$ cat src/rtl/exe_stage.sv
// ---------------------------------------------------------------------------
// exe_stage
//   Execute stage of the pipeline. Performs the ALU operation selected by
//   exe_cmd, owns the NZCV status register, resolves the branch target and
//   taken signal, and registers the results into the EX/MEM pipeline register
//   with freeze (hold) and flush (bubble) handling.
//
// Optional feature macro: EXE_STATUS_BYPASS_EN
//   Defined   : status presents the next-state NZCV combinationally while an
//               S-instruction is updating, so the condition check upstream
//               sees the new flags without a stall.
//   Undefined : status is the registered value only.
//
// Ports
//   clk, rst_n            clock, asynchronous active-low reset
//   freeze                hold every EX/MEM register and status
//   flush                 load a bubble into EX/MEM on the next edge
//   exe_cmd               ALU command
//   mem_r_en_in, mem_w_en_in, wb_en_in, b_in, s_in   control bits from ID
//   val1, val2            ALU operands (Rn, shifted/immediate operand)
//   st_val_in             store data
//   dest_in               writeback register index
//   pc_in                 PC+4 of the instruction
//   imm24                 signed branch offset in words
//   br_taken, br_addr     combinational branch resolution
//   alu_res, st_val, dest, mem_r_en, mem_w_en, wb_en   EX/MEM register
//   status                NZCV, bit3=N .. bit0=V
// ---------------------------------------------------------------------------
module exe_stage #(
    parameter int DW = 32,
    parameter int RW = 4
) (
    input  logic          clk,
    input  logic          rst_n,
    input  logic          freeze,
    input  logic          flush,
    input  logic [3:0]    exe_cmd,
    input  logic          mem_r_en_in,
    input  logic          mem_w_en_in,
    input  logic          wb_en_in,
    input  logic          b_in,
    input  logic          s_in,
    input  logic [DW-1:0] val1,
    input  logic [DW-1:0] val2,
    input  logic [DW-1:0] st_val_in,
    input  logic [RW-1:0] dest_in,
    input  logic [DW-1:0] pc_in,
    input  logic [23:0]   imm24,
    output logic          br_taken,
    output logic [DW-1:0] br_addr,
    output logic [DW-1:0] alu_res,
    output logic [DW-1:0] st_val,
    output logic [RW-1:0] dest,
    output logic          mem_r_en,
    output logic          mem_w_en,
    output logic          wb_en,
    output logic [3:0]    status
);

    localparam logic [3:0] CMD_MOV = 4'b0001;
    localparam logic [3:0] CMD_MVN = 4'b1001;
    localparam logic [3:0] CMD_ADD = 4'b0010;
    localparam logic [3:0] CMD_ADC = 4'b0011;
    localparam logic [3:0] CMD_SUB = 4'b0100;
    localparam logic [3:0] CMD_SBC = 4'b0101;
    localparam logic [3:0] CMD_AND = 4'b0110;
    localparam logic [3:0] CMD_ORR = 4'b0111;
    localparam logic [3:0] CMD_EOR = 4'b1000;

    logic [DW-1:0] alu_res_q, alu_res_d;
    logic [DW-1:0] st_val_q,  st_val_d;
    logic [RW-1:0] dest_q,    dest_d;
    logic          mem_r_en_q, mem_r_en_d;
    logic          mem_w_en_q, mem_w_en_d;
    logic          wb_en_q,    wb_en_d;
    logic [3:0]    status_q,   status_d;

    logic [DW-1:0] alu_out;
    logic [3:0]    alu_nzcv;
    logic [DW:0]   add_sum;
    logic [DW:0]   sub_sum;
    logic [DW:0]   add_cin;
    logic [DW:0]   sub_cin;
    logic          c_flag;

    assign c_flag = status_q[1];

    // Subtraction is val1 + ~val2 + carry-in, so the carry out is directly
    // the no-borrow flag; SUB uses carry-in 1, SBC uses the current C.
    always_comb begin
        add_cin = '0;
        sub_cin = '0;
        add_cin[0] = (exe_cmd == CMD_ADC) ? c_flag : 1'b0;
        sub_cin[0] = (exe_cmd == CMD_SBC) ? c_flag : 1'b1;
        add_sum = {1'b0, val1} + {1'b0, val2} + add_cin;
        sub_sum = {1'b0, val1} + {1'b0, ~val2} + sub_cin;
    end

    always_comb begin
        alu_out  = '0;
        alu_nzcv = status_q;
        case (exe_cmd)
            CMD_MOV: alu_out = val2;
            CMD_MVN: alu_out = ~val2;
            CMD_AND: alu_out = val1 & val2;
            CMD_ORR: alu_out = val1 | val2;
            CMD_EOR: alu_out = val1 ^ val2;
            CMD_ADD, CMD_ADC: alu_out = add_sum[DW-1:0];
            CMD_SUB, CMD_SBC: alu_out = sub_sum[DW-1:0];
            default: alu_out = '0;
        endcase

        case (exe_cmd)
            CMD_MOV, CMD_MVN, CMD_AND, CMD_ORR, CMD_EOR: begin
                alu_nzcv[3] = alu_out[DW-1];
                alu_nzcv[2] = (alu_out == '0);
            end
            CMD_ADD, CMD_ADC: begin
                alu_nzcv[3] = alu_out[DW-1];
                alu_nzcv[2] = (alu_out == '0);
                alu_nzcv[1] = add_sum[DW];
                alu_nzcv[0] = (val1[DW-1] == val2[DW-1]) &&
                              (alu_out[DW-1] != val1[DW-1]);
            end
            CMD_SUB, CMD_SBC: begin
                alu_nzcv[3] = alu_out[DW-1];
                alu_nzcv[2] = (alu_out == '0);
                alu_nzcv[1] = sub_sum[DW];
                alu_nzcv[0] = (val1[DW-1] != val2[DW-1]) &&
                              (alu_out[DW-1] != val1[DW-1]);
            end
            default: alu_nzcv = status_q;
        endcase
    end

    // Freeze has priority over flush; a flushed slot leaves status alone.
    always_comb begin
        alu_res_d  = alu_res_q;
        st_val_d   = st_val_q;
        dest_d     = dest_q;
        mem_r_en_d = mem_r_en_q;
        mem_w_en_d = mem_w_en_q;
        wb_en_d    = wb_en_q;
        status_d   = status_q;
        if (!freeze) begin
            if (flush) begin
                alu_res_d  = '0;
                st_val_d   = '0;
                dest_d     = '0;
                mem_r_en_d = 1'b0;
                mem_w_en_d = 1'b0;
                wb_en_d    = 1'b0;
            end else begin
                alu_res_d  = alu_out;
                st_val_d   = st_val_in;
                dest_d     = dest_in;
                mem_r_en_d = mem_r_en_in;
                mem_w_en_d = mem_w_en_in;
                wb_en_d    = wb_en_in;
                if (s_in) begin
                    status_d = alu_nzcv;
                end
            end
        end
    end

    always_ff @(posedge clk or negedge rst_n) begin
        if (!rst_n) begin
            alu_res_q  <= '0;
            st_val_q   <= '0;
            dest_q     <= '0;
            mem_r_en_q <= 1'b0;
            mem_w_en_q <= 1'b0;
            wb_en_q    <= 1'b0;
            status_q   <= 4'b0000;
        end else begin
            alu_res_q  <= alu_res_d;
            st_val_q   <= st_val_d;
            dest_q     <= dest_d;
            mem_r_en_q <= mem_r_en_d;
            mem_w_en_q <= mem_w_en_d;
            wb_en_q    <= wb_en_d;
            status_q   <= status_d;
        end
    end

    assign br_taken = b_in & ~freeze;
    assign br_addr  = pc_in + {{(DW-26){imm24[23]}}, imm24, 2'b00};

    assign alu_res  = alu_res_q;
    assign st_val   = st_val_q;
    assign dest     = dest_q;
    assign mem_r_en = mem_r_en_q;
    assign mem_w_en = mem_w_en_q;
    assign wb_en    = wb_en_q;

`ifdef EXE_STATUS_BYPASS_EN
    assign status = status_d;
`else
    assign status = status_q;
`endif

endmodule

$ cat config.mk
export PLATFORM = ihp-sg13g2
export DESIGN_NAME = exe_stage
export DESIGN_NICKNAME = d
export VERILOG_FILES = /design/src/rtl/exe_stage.sv
export SDC_FILE = /design/constraint.sdc
export NUM_CORES = 1
export LEC_CHECK = 0
export CAP_MARGIN = 15
export CORE_MARGIN = 20
export CORE_UTILIZATION = 35
export CTS_CLUSTER_DIAMETER = 100
export DETAILED_ROUTE_END_ITERATION = 10
export DONT_BUFFER_PORTS = 1
export GPL_TIMING_DRIVEN = 0
export HOLD_SLACK_MARGIN = 0.15
export PLACE_DENSITY = 0.48
export SLEW_MARGIN = 20
export SYNTH_ARGS = -nofsm -noshare
export SYNTH_HDL_FRONTEND = slang
export SYNTH_SLANG_ARGS = --single-unit
$ cat constraint.sdc
create_clock -name clk -period 3.36 [get_ports clk]
set_input_delay 0.672 -clock clk [delete_from_list [all_inputs] [get_ports clk]]
set_output_delay 0.672 -clock clk [all_outputs]
set_load 0.02 [all_outputs]
# Yosys cells after proc, flatten, opt, wreduce, memory -nomap -nowiden
# Index checks and enable logic that the tools add are counted.
# totals
rom_bits	0
mem_bits_rw	0
elab_cells	51
input_bits	169
regBits	75
out_inout_bits	108
mem_count	0
latchBits	0
# op_classes
add_sub_neg	5
bitwise	7
mux	10
div	0
shifts	0
n_reduce_logical	9
multipliers	0
eq_ne	12
magnitude_cmp	0
# op_table
cell	count
case mux 32 bit (7 select lines)	1
adder 32 x 32 -> 33 bit	2
adder 33 x 1 -> 33 bit	2
2-to-1 mux 32 bit	2
adder 32 bit	1
AND 32 bit	1
logical NOT 32 bit	1
inverter 32 bit	1
OR 32 bit	1
bitwise XOR 32 bit	1
equality test 4 x 3 -> 1 bit, second input constant	4
OR reduction 9 bit	1
equality test 4 x 2 -> 1 bit, second input constant	2
equality test 4 bit, second input constant	2
AND reduction 4 bit	2
2-to-1 mux 1 bit	5
equality test 4 x 1 -> 1 bit, second input constant	1
2-to-1 mux 4 bit	1
case mux 2 bit (2 select lines)	1
OR reduction 2 bit	2
logical AND 1 bit	2
!= test 1 bit	2
inverter 1 bit	2
nonzero test 2 bit	1
other kinds (2)	2

# Depth between registers and ports, before layout
# Gate-level depths: netlist of the first run.
# logic_depth
ltp_word	7
mapped_depth	20
mapped_depth_nobuf	17

# Least setup slack after synthesis of the first run
# OpenSTA, ideal clock, no wires.
# synth_timing
path_kind	input to output
from	in pc_in[6]
to	out br_addr[31]
setup_slack_ns	-0.286
n_path_buf	3
path_stages	19
required_time_ns	2.688
arrival_time_ns	2.974
path_cell_list	buf_8 a221oi_1 nand4_1 a21oi_2 nor2_1 a221oi_1 buf_1 a22oi_1 nor3_2 a21o_2 nor4_2 o21ai_1 nand4_1 nand4_1 a221oi_1 nor3_2 buf_8 mux2_1 xor2_1
# synth_between
elab_chain_len	1
# synth_rtl
element	line	rtl
from (decl)	47	input logic [DW-1:0] pc_in,
adder 32 bit	188	assign br_addr = pc_in + {{(DW-26){imm24[23]}}, imm24, 2'b00};
to (decl)	50	output logic [DW-1:0] br_addr,
# Every way passes these cells.

# Final worst setup path of the first run
# layout_timing
from	in imm24[1]
to	out br_addr[30]
# layout_between
elab_chain_len	1
# layout_rtl
element	line	rtl
from (decl)	48	input logic [23:0] imm24,
adder 32 bit	188	
# Every way passes these cells.

==> results of run 1 <==
-- per-stage QoR --
stage / hold slack, ns / cells / worst slack (ns)
2_1_floorplan: 0.322 / 1510 / -0.209
3_3_place_gp: 0.351 / 1510 / -0.642
4_1_cts: 0.361 / 1717 / -0.518
3_5_place_dp: 0.352 / 1609 / -0.830
5_1_grt: 0.376 / 1745 / -0.820
6_report: 0.355 / 1745 / -0.613
-- logic make-up (layout without fill, tap and decap cells) --
logic type | count (synthesis) | after routing
buf+inv | 213 | 448
simple gates | 671 | 671
flops | 75 | 75
compound gates | 428 | 428
mux | 11 | 11
xor+xnor | 112 | 112
-- cells in the final DEF (no fill, tap or decap), types with 4 or more instances in the layout --
| master | instances |
|---|---|
| sg13g2_a21oi_2 | 8 |
| sg13g2_buf_2 | 45 |
| sg13g2_nor2b_1 | 39 |
| sg13g2_nor4_1 | 10 |
| sg13g2_xor2_1 | 37 |
| sg13g2_nand2b_1 | 63 |
| sg13g2_nand3b_1 | 17 |
| sg13g2_nand3_1 | 79 |
| sg13g2_buf_16 | 22 |
| sg13g2_nor3_2 | 13 |
| sg13g2_xnor2_1 | 75 |
| sg13g2_nand2_1 | 191 |
| sg13g2_buf_4 | 10 |
| sg13g2_inv_1 | 67 |
| sg13g2_or2_1 | 30 |
| sg13g2_nor3_1 | 37 |
| sg13g2_and2_1 | 23 |
| sg13g2_and3_1 | 9 |
| sg13g2_mux2_1 | 11 |
| sg13g2_nor2b_2 | 4 |
| sg13g2_nand4_1 | 19 |
| sg13g2_a22oi_1 | 44 |
| sg13g2_nor2_1 | 98 |
| sg13g2_nor2_2 | 5 |
| sg13g2_buf_8 | 18 |
| sg13g2_dfrbpq_1 | 75 |
| sg13g2_a21o_1 | 22 |
| sg13g2_nor4_2 | 8 |
| sg13g2_o21ai_1 | 236 |
| sg13g2_a21oi_1 | 69 |
| sg13g2_buf_1 | 286 |
| sg13g2_or3_1 | 14 |
| sg13g2_a221oi_1 | 47 |
-- per-layer routing --
| metal | up-vias | routed length, um | part of all wire |
|---|---|---|---|
| Metal3 | 292 | 26400 | 0.47 |
| Metal4 | 0 | 2020 | 0.036 |
| Metal2 | 5235 | 27500 | 0.49 |
| Metal1 | 5729 | - | - |
| Metal5 | - | 0 | 0 |
-- Yosys cell counts --
master,number
sg13g2_nor3_1,43
sg13g2_nand2b_2,3
sg13g2_or4_1,3
sg13g2_buf_8,11
sg13g2_a22oi_1,44
sg13g2_nor2b_1,40
sg13g2_nand2_1,192
sg13g2_mux2_1,11
sg13g2_a21o_2,1
sg13g2_or2_1,30
sg13g2_and3_1,9
sg13g2_nand3b_1,17
sg13g2_o21ai_1,236
sg13g2_nor4_2,4
sg13g2_nor4_1,14
sg13g2_buf_4,8
sg13g2_xor2_1,37
sg13g2_and2_2,1
sg13g2_buf_1,113
sg13g2_a221oi_1,47
sg13g2_nand2b_1,63
sg13g2_or3_1,14
sg13g2_nor2b_2,3
sg13g2_nand3_1,79
sg13g2_a21oi_2,3
sg13g2_buf_2,17
sg13g2_a21o_1,23
sg13g2_nor2_2,2
sg13g2_nor2_1,101
sg13g2_nor3_2,7
sg13g2_inv_1,62
sg13g2_and2_1,25
sg13g2_a21oi_1,74
sg13g2_dfrbpq_1,75
sg13g2_and4_1,2
sg13g2_buf_16,2
sg13g2_xnor2_1,75
sg13g2_nand4_1,19
-- registers in the layout (all words and copies together) (netlist names) --
signal / count
alu_res: 32
mem_r_en: 1
mem_w_en: 1
wb_en: 1
st_val: 32
dest: 4
status: 4
-- cell type report --
cell class,instances,area share
Clock inverter,5,0.00134
Clock buffer,17,0.0369
Sequential cell,75,0.181
Inverter,62,0.0166
Timing Repair Buffer,213,0.0888
Multi-Input combinational cell,1222,0.601
Buffer,151,0.0739
-- how the worst max path moves through the flow --
stage                from  slack (ns)           to  cells past startpoint
3_5_place_dp   exe_cmd[0]       -0.83    status[2]                     20
2_1_floorplan    pc_in[2]       -0.21  br_addr[31]                     18
6_report         imm24[1]       -0.61  br_addr[30]                     20
4_1_cts          imm24[1]       -0.52  br_addr[30]                     19
3_3_place_gp     pc_in[2]       -0.64  br_addr[31]                     18
5_1_grt          imm24[1]       -0.82  br_addr[30]                     20
-- power groups by stage --
stage	clock (uW)	combinational [uW]	sequential, uW
floorplan	0	651	1390
global placement	0	824	1420
detailed placement	0	863	1420
CTS	1020	925	1410
global route	1060	1060	1410
finish	1010	960	1400
-- worst min-delay path: stages (launching register included) --
cell and delay [ns]:
sg13g2_dfrbpq_1 0.22, sg13g2_nand2_1 0.06, sg13g2_o21ai_1 0.04
-- timing repair --
| item | 4_1_cts | 5_1_grt |
|---|---|---|
| gates resized for setup | 36 | 33 |
| pin swaps | 56 | 59 |
| setup buffers | 88 | 41 |
| endpoints found under the setup margin | 20 | 23 |
| hold buffers | 0 | 0 |
==> results_dict.tcl, run 1 <==
set metrics [dict create \
    crit_path_end_kind "primary output" \
    tritoncts_sink_count 75 \
    drt_drc_violations_left 0 \
    timing.hold.worst.class "register to register" \
    detail_route.iter0.violations 715 \
    num-fill-cells 3234 \
    share_of_the_synthesized_area_in_the_top_cell_type 0.210 \
    initial_antenna_violation_count 0 \
    num_antenna_cells 0 \
    seq_power_share 0.416 \
    fin_total_pwr_uw 3380 \
    firstDrtPassIters 4 \
    number_of_nets_with_antenna_violations_after_routing 0 \
    hold_depth 2 \
    io_pins 277 \
    setup.worst_path.start_class "primary input" \
    first_global_vias 11100 \
    critical-path-max-stage-delay_ns 0.21 \
    numPortBuffers 0 \
    max_fanout_violation_count 1 \
    maximum_number_of_pins_on_one_net_before_global_route_repair 76 \
    crit_top_cell "sg13g2_a221oi_1" \
    netlist.top_cell.by_area "sg13g2_dfrbpq_1" \
    fraction_of_metal3_tracks_used_by_global_routing 0.171 \
    synth_top_cells_by_area "sg13g2_dfrbpq_1 21%, sg13g2_o21ai_1 12%, sg13g2_nand2_1 8.0%" \
    peakVddDrop_mv 4.07 \
    path_max_fanout 7 \
    tritoncts "built" \
    gr-total-overflow 0 \
    fraction_of_final_layout_cells_sized_beyond_drive_strength_1 0.0814 \
    area.growth.synth_to_final_pct 15.8 \
    track_usage 0.103 \
    synth.yosys.seq_area_share 0.210 \
    path_buf_inv 3 \
    post-route-util 0.415 \
    placedInstanceArea_mm2 0.0182 \
    timing.final.max_slew_violations 0 \
    pwr_density_cell_mw_per_mm2 166 \
    swShare 0.282 \
    tns_ns -6.72 \
    drv.max_cap_violation_count 0 \
    final.setup_skew_ns 0.00389 \
    multi_input_area_mm2 0.0122 \
    r2r_end "status[2]" \
    violations "fanout limit, setup timing" \
    internal_power_of_the_cells_uw 2420 \
    clock_path_buffers 2 \
    worst_slew_pin_slew_ns 0.422 \
    worstHoldEndpoint "st_val[26]" \
    fin_area_mm2 0.0203 \
    synth-simple-area-share 0.338 \
    floorplan.die.width_um 264 \
    design.final.nets 1911 \
    period_needed_ns 3.97 \
    grt_use_metal2 0.249 \
    clock_transition_at_the_register_clock_pins_on_the_worst_setup_and_hold_paths_after_cts_ns 0.03 \
    power.clock.fraction 0.300 \
    relative_slew_slack 0.832 \
    cp_data_required_time_ns 2.69 \
    finalCritPeriodShare 1.18 \
    syn-cell-area_mm2 0.0175 \
    synth_area_per_cell_um2 11.6 \
    post_synthesis_mux_area_share 0.0114 \
    synth_seq_cells 75 \
    clock_tree.root_cell "sg13g2_buf_8" \
    die-area_mm2 0.0696 \
    critPathTopFamily "compound AO/OA/AOI/OAI gates" \
    crit-reg2reg-launch "status[1]" \
    reg2reg_setup_slack_ns 0.14 \
    post_synth_inst_count 1510 \
    layout.area.seq_mm2 0.00367 \
    insertion_delay_ns 0.29 \
    fmax_mhz 252 \
    synth.distinct_cells 38 \
    placeableCoreArea_mm2 0.0489 \
    netSwitchingPower_uw 954 \
    mappedNetlistNets 1679 \
    worst_path_setup_slack_after_routing_ns -0.613 \
    rsz_0062_raised_after_global_routing "yes" \
    avgRoutedWirePerCell_um 32.0 \
    final-hold-violation-count 0 \
    crit_arrival_ns 3.30 \
    cts-htree-levels 4 \
    chipHeight_um 264 \
    vias_per_cell 6.45 \
    synthesized_area_fraction_occupied_by_ao_oa_aoi_and_oai_cells 0.247 \
    grt-busiest-layer "Metal2" \
    cts-buffers-inserted 17 \
    power.combinational.fraction 0.284 \
    total_number_of_yosys_warnings 1 \
    rr_worst_depth 22 \
    synth_comb_area_leader "simple AND/OR/NAND/NOR gates" \
    p_leak_uw 1.87 \
    worstPathCellList "or2_1 > a221oi_1 > buf_1 > o21ai_1 > a21oi_2 > nor2_2 > a221oi_1 > buf_2 > a22oi_1 > nor3_2 > a221oi_1 > or3_1 > o21ai_1 > nand4_1 > nand4_1 > a221oi_1 > nor3_2 > buf_8 > mux2_1 > xnor2_1" \
    nWellTaps 0 \
    cp_slowest_cell "sg13g2_xnor2_1" \
    hp-start "st_val[26]" \
    gpl.final_weighted_congestion 0.566 \
    route.final.wire_length_mm 55.9 \
    synth-xor-area-share 0.0928 \
    setup_viol 15 \
    start_util 0.358 \
    dpl_wire_length_mm 45.6 \
    outcome "finished, violations left" \
    placement_rows 58 \
    worstSetupPathType "primary input to primary output" \
    grt_use_metal4 0.00162 \
    grt_first_pass_wirelength_mm 82.1 \
    detailroute.via_count 11300 \
]
No activity file was read; power rests on OpenSTA's default activity.
==> run 2, diff against run 1 <==
--- a/config.mk
+++ b/config.mk
@@ -14,6 +14,7 @@
 export GPL_TIMING_DRIVEN = 0
 export HOLD_SLACK_MARGIN = 0.15
 export PLACE_DENSITY = 0.48
+export REMOVE_ABC_BUFFERS = 1
 export SLEW_MARGIN = 20
 export SYNTH_ARGS = -nofsm -noshare
 export SYNTH_HDL_FRONTEND = slang
==> run 2 against run 1 <==
Against the previous run:
- the flow still finishes with violations (fanout limit, setup timing)
- cell count down 14%
- via count down 7.2%
- register-to-register slack better by 0.09 ns
- critical path depth unchanged
- die area unchanged
- clock power up 6%
- design area down 11%
- fmax up 4.9%
- first-iteration DRC count up 5.3%
- critical path type unchanged
==> results_dict.tcl, run 2 (synthesized netlist as in run 1, its figures left out) <==
set metrics [dict create \
    r2r_end "status[2]" \
    avgRoutedWirePerCell_um 34.6 \
    detail_route.iter0.violations 753 \
    vias_per_cell 6.97 \
    pwr_density_cell_mw_per_mm2 179 \
    rr_worst_depth 18 \
    cp_data_required_time_ns 2.69 \
    gpl.final_weighted_congestion 0.561 \
    grt_use_metal2 0.216 \
    numPortBuffers 0 \
    num_antenna_cells 0 \
    period_needed_ns 3.79 \
    setup_viol 12 \
    layout.cells.non_filler 1499 \
    die-area_mm2 0.0696 \
    drv.max_cap_violation_count 0 \
    route.final.wire_length_mm 51.8 \
    start_util 0.358 \
    first_global_vias 9948 \
    finalCritPeriodShare 1.13 \
    placeableCoreArea_mm2 0.0489 \
    critPathLaunch "pc_in[3]" \
    violations "fanout limit, setup timing" \
    peakVddDrop_mv 2.40 \
    worst_slew_pin_slew_ns 0.369 \
    setup.worst_path.start_class "primary input" \
    fraction_of_final_layout_cells_sized_beyond_drive_strength_1 0.0574 \
    maximum_number_of_pins_on_one_net_before_global_route_repair 110 \
    nWellTaps 0 \
    firstDrtPassIters 5 \
    final-hold-violation-count 0 \
    cp-endpoint "br_addr[27]" \
    crit_arrival_ns 3.12 \
    gr-total-overflow 0 \
    post-place-cells 1411 \
    grt_use_metal4 0.000937 \
    track_usage 0.0937 \
    clock_transition_at_the_register_clock_pins_on_the_worst_setup_and_hold_paths_after_cts_ns 0.03 \
    relative_slew_slack 0.853 \
    timing.hold.worst.class "register to register" \
    chipHeight_um 264 \
    final.setup_skew_ns 0.0142 \
    design.final.nets 1665 \
    crit-reg2reg-launch "status[1]" \
    path_max_fanout 7 \
    drt_drc_violations_left 0 \
    floorplan.die.width_um 264 \
    reg2reg_setup_slack_ns 0.23 \
    max_fanout_violation_count 1 \
    grt_first_pass_wirelength_mm 74.1 \
    detailroute.via_count 10400 \
    rsz_0062_raised_after_global_routing "yes" \
    worstSetupPathType "primary input to primary output" \
    number_of_nets_with_antenna_violations_after_routing 0 \
    grt-busiest-layer "Metal2" \
    p_leak_uw 1.99 \
    cts-hold-fix-buffers 0 \
    dpl_wire_length_mm 40.0 \
    placement_rows 58 \
    fraction_of_metal3_tracks_used_by_global_routing 0.163 \
    fin_total_pwr_uw 3220 \
    insertion_delay_ns 0.31 \
    clock_tree.root_cell "sg13g2_buf_8" \
    fmax_mhz 264 \
    timing.final.max_slew_violations 0 \
    outcome "finished, violations left" \
    final_common_cell "sg13g2_o21ai_1" \
    most-common-layout-cells "236 x sg13g2_o21ai_1, 190 x sg13g2_nand2_1, 98 x sg13g2_nor2_1" \
    io_pins 277 \
    tritoncts "built" \
    worst_path_setup_slack_after_routing_ns -0.428 \
    crit_path_end_kind "primary output" \
    initial_antenna_violation_count 0 \
    cts-buffers-inserted 17 \
    cts-htree-levels 4 \
    area.growth.synth_to_final_pct 2.71 \
    clock_path_buffers 2 \
    tritoncts_sink_count 75 \
]
==> run 2: changes by cell type in the layout (fill, tap and decap cells not counted), moves of 4 or more <==
cell / delta
sg13g2_buf_8: -12
sg13g2_buf_1: -195
sg13g2_buf_2: -27
sg13g2_buf_4: -7
sg13g2_buf_16: -5
sg13g2_nor3_1: +4
sg13g2_nor3_2: -4
==> run 2: critical path, cell delays in order <==
cell	delay, ns
sg13g2_or2_1	0.10
sg13g2_a221oi_1	0.19
sg13g2_o21ai_1	0.13
sg13g2_a21oi_2	0.13
sg13g2_buf_1	0.11
sg13g2_nor4_2	0.03
sg13g2_o21ai_1	0.10
sg13g2_buf_2	0.11
sg13g2_a22oi_1	0.08
sg13g2_nor3_2	0.16
sg13g2_and2_2	0.16
sg13g2_nor4_2	0.05
sg13g2_o21ai_1	0.18
sg13g2_nand4_1	0.16
sg13g2_nand4_1	0.08
sg13g2_a221oi_1	0.06
sg13g2_nor3_2	0.11
sg13g2_buf_8	0.11
sg13g2_mux2_1	0.17
sg13g2_xnor2_1	0.20
==> run 2: worst min path at each step <==
stage / startpoint / slack [ns] / cells past startpoint / to
floorplan: status[2] / 0.32 / 2 / status[2]
global placement: st_val[14] / 0.35 / 2 / st_val[14]
detailed placement: st_val[28] / 0.36 / 2 / st_val[28]
CTS: st_val[28] / 0.37 / 2 / st_val[28]
global route: st_val[9] / 0.38 / 2 / st_val[9]
finish: st_val[28] / 0.35 / 2 / st_val[28]
==> run 2: cell type report <==
type | instances | area, um^2
Clock buffer | 17 | 749
Clock inverter | 5 | 27.2
Fill cell | 3327 | 30900
Inverter | 62 | 337
Multi-Input combinational cell | 1222 | 12200
Sequential cell | 75 | 3670
Timing Repair Buffer | 118 | 1030
==> run 2: per-layer routing <==
metal	part of all wire	routed length, um
Metal3	0.48	24900
Metal5	0.0011	57
Metal2	0.48	25000
Metal4	0.035	1800
==> run 2: power breakdown <==
group,switching (uW),internal [uW],total (uW)
Sequential,93.8,1310,1400
Clock,351,718,1070
Combinational,432,314,746
Total,877,2340,3220
==> run 2: stage by stage <==
stage | TNS, ns | instance area (um^2) | setup WS (ns) | utilization | hold slack [ns]
finish | -3.56 | 18000 | -0.428 | 0.368 | 0.354
global route | -6.27 | 18000 | -0.637 | 0.368 | 0.378
CTS | -3.61 | 17600 | -0.423 | 0.360 | 0.366
detailed placement | -13.47 | 16500 | -1.08 | 0.336 | 0.357
global placement | -53.92 | 16100 | -2.51 | 0.329 | 0.353
floorplan | -2.51 | 16100 | -0.381 | - | 0.322
==> run 2: what timing repair did <==
action | CTS | global route
cloned | 0 | 0
setup buffers | 44 | 38
setup endpoints to repair | 20 | 18
gates resized for setup | 23 | 20
pin swaps | 48 | 60
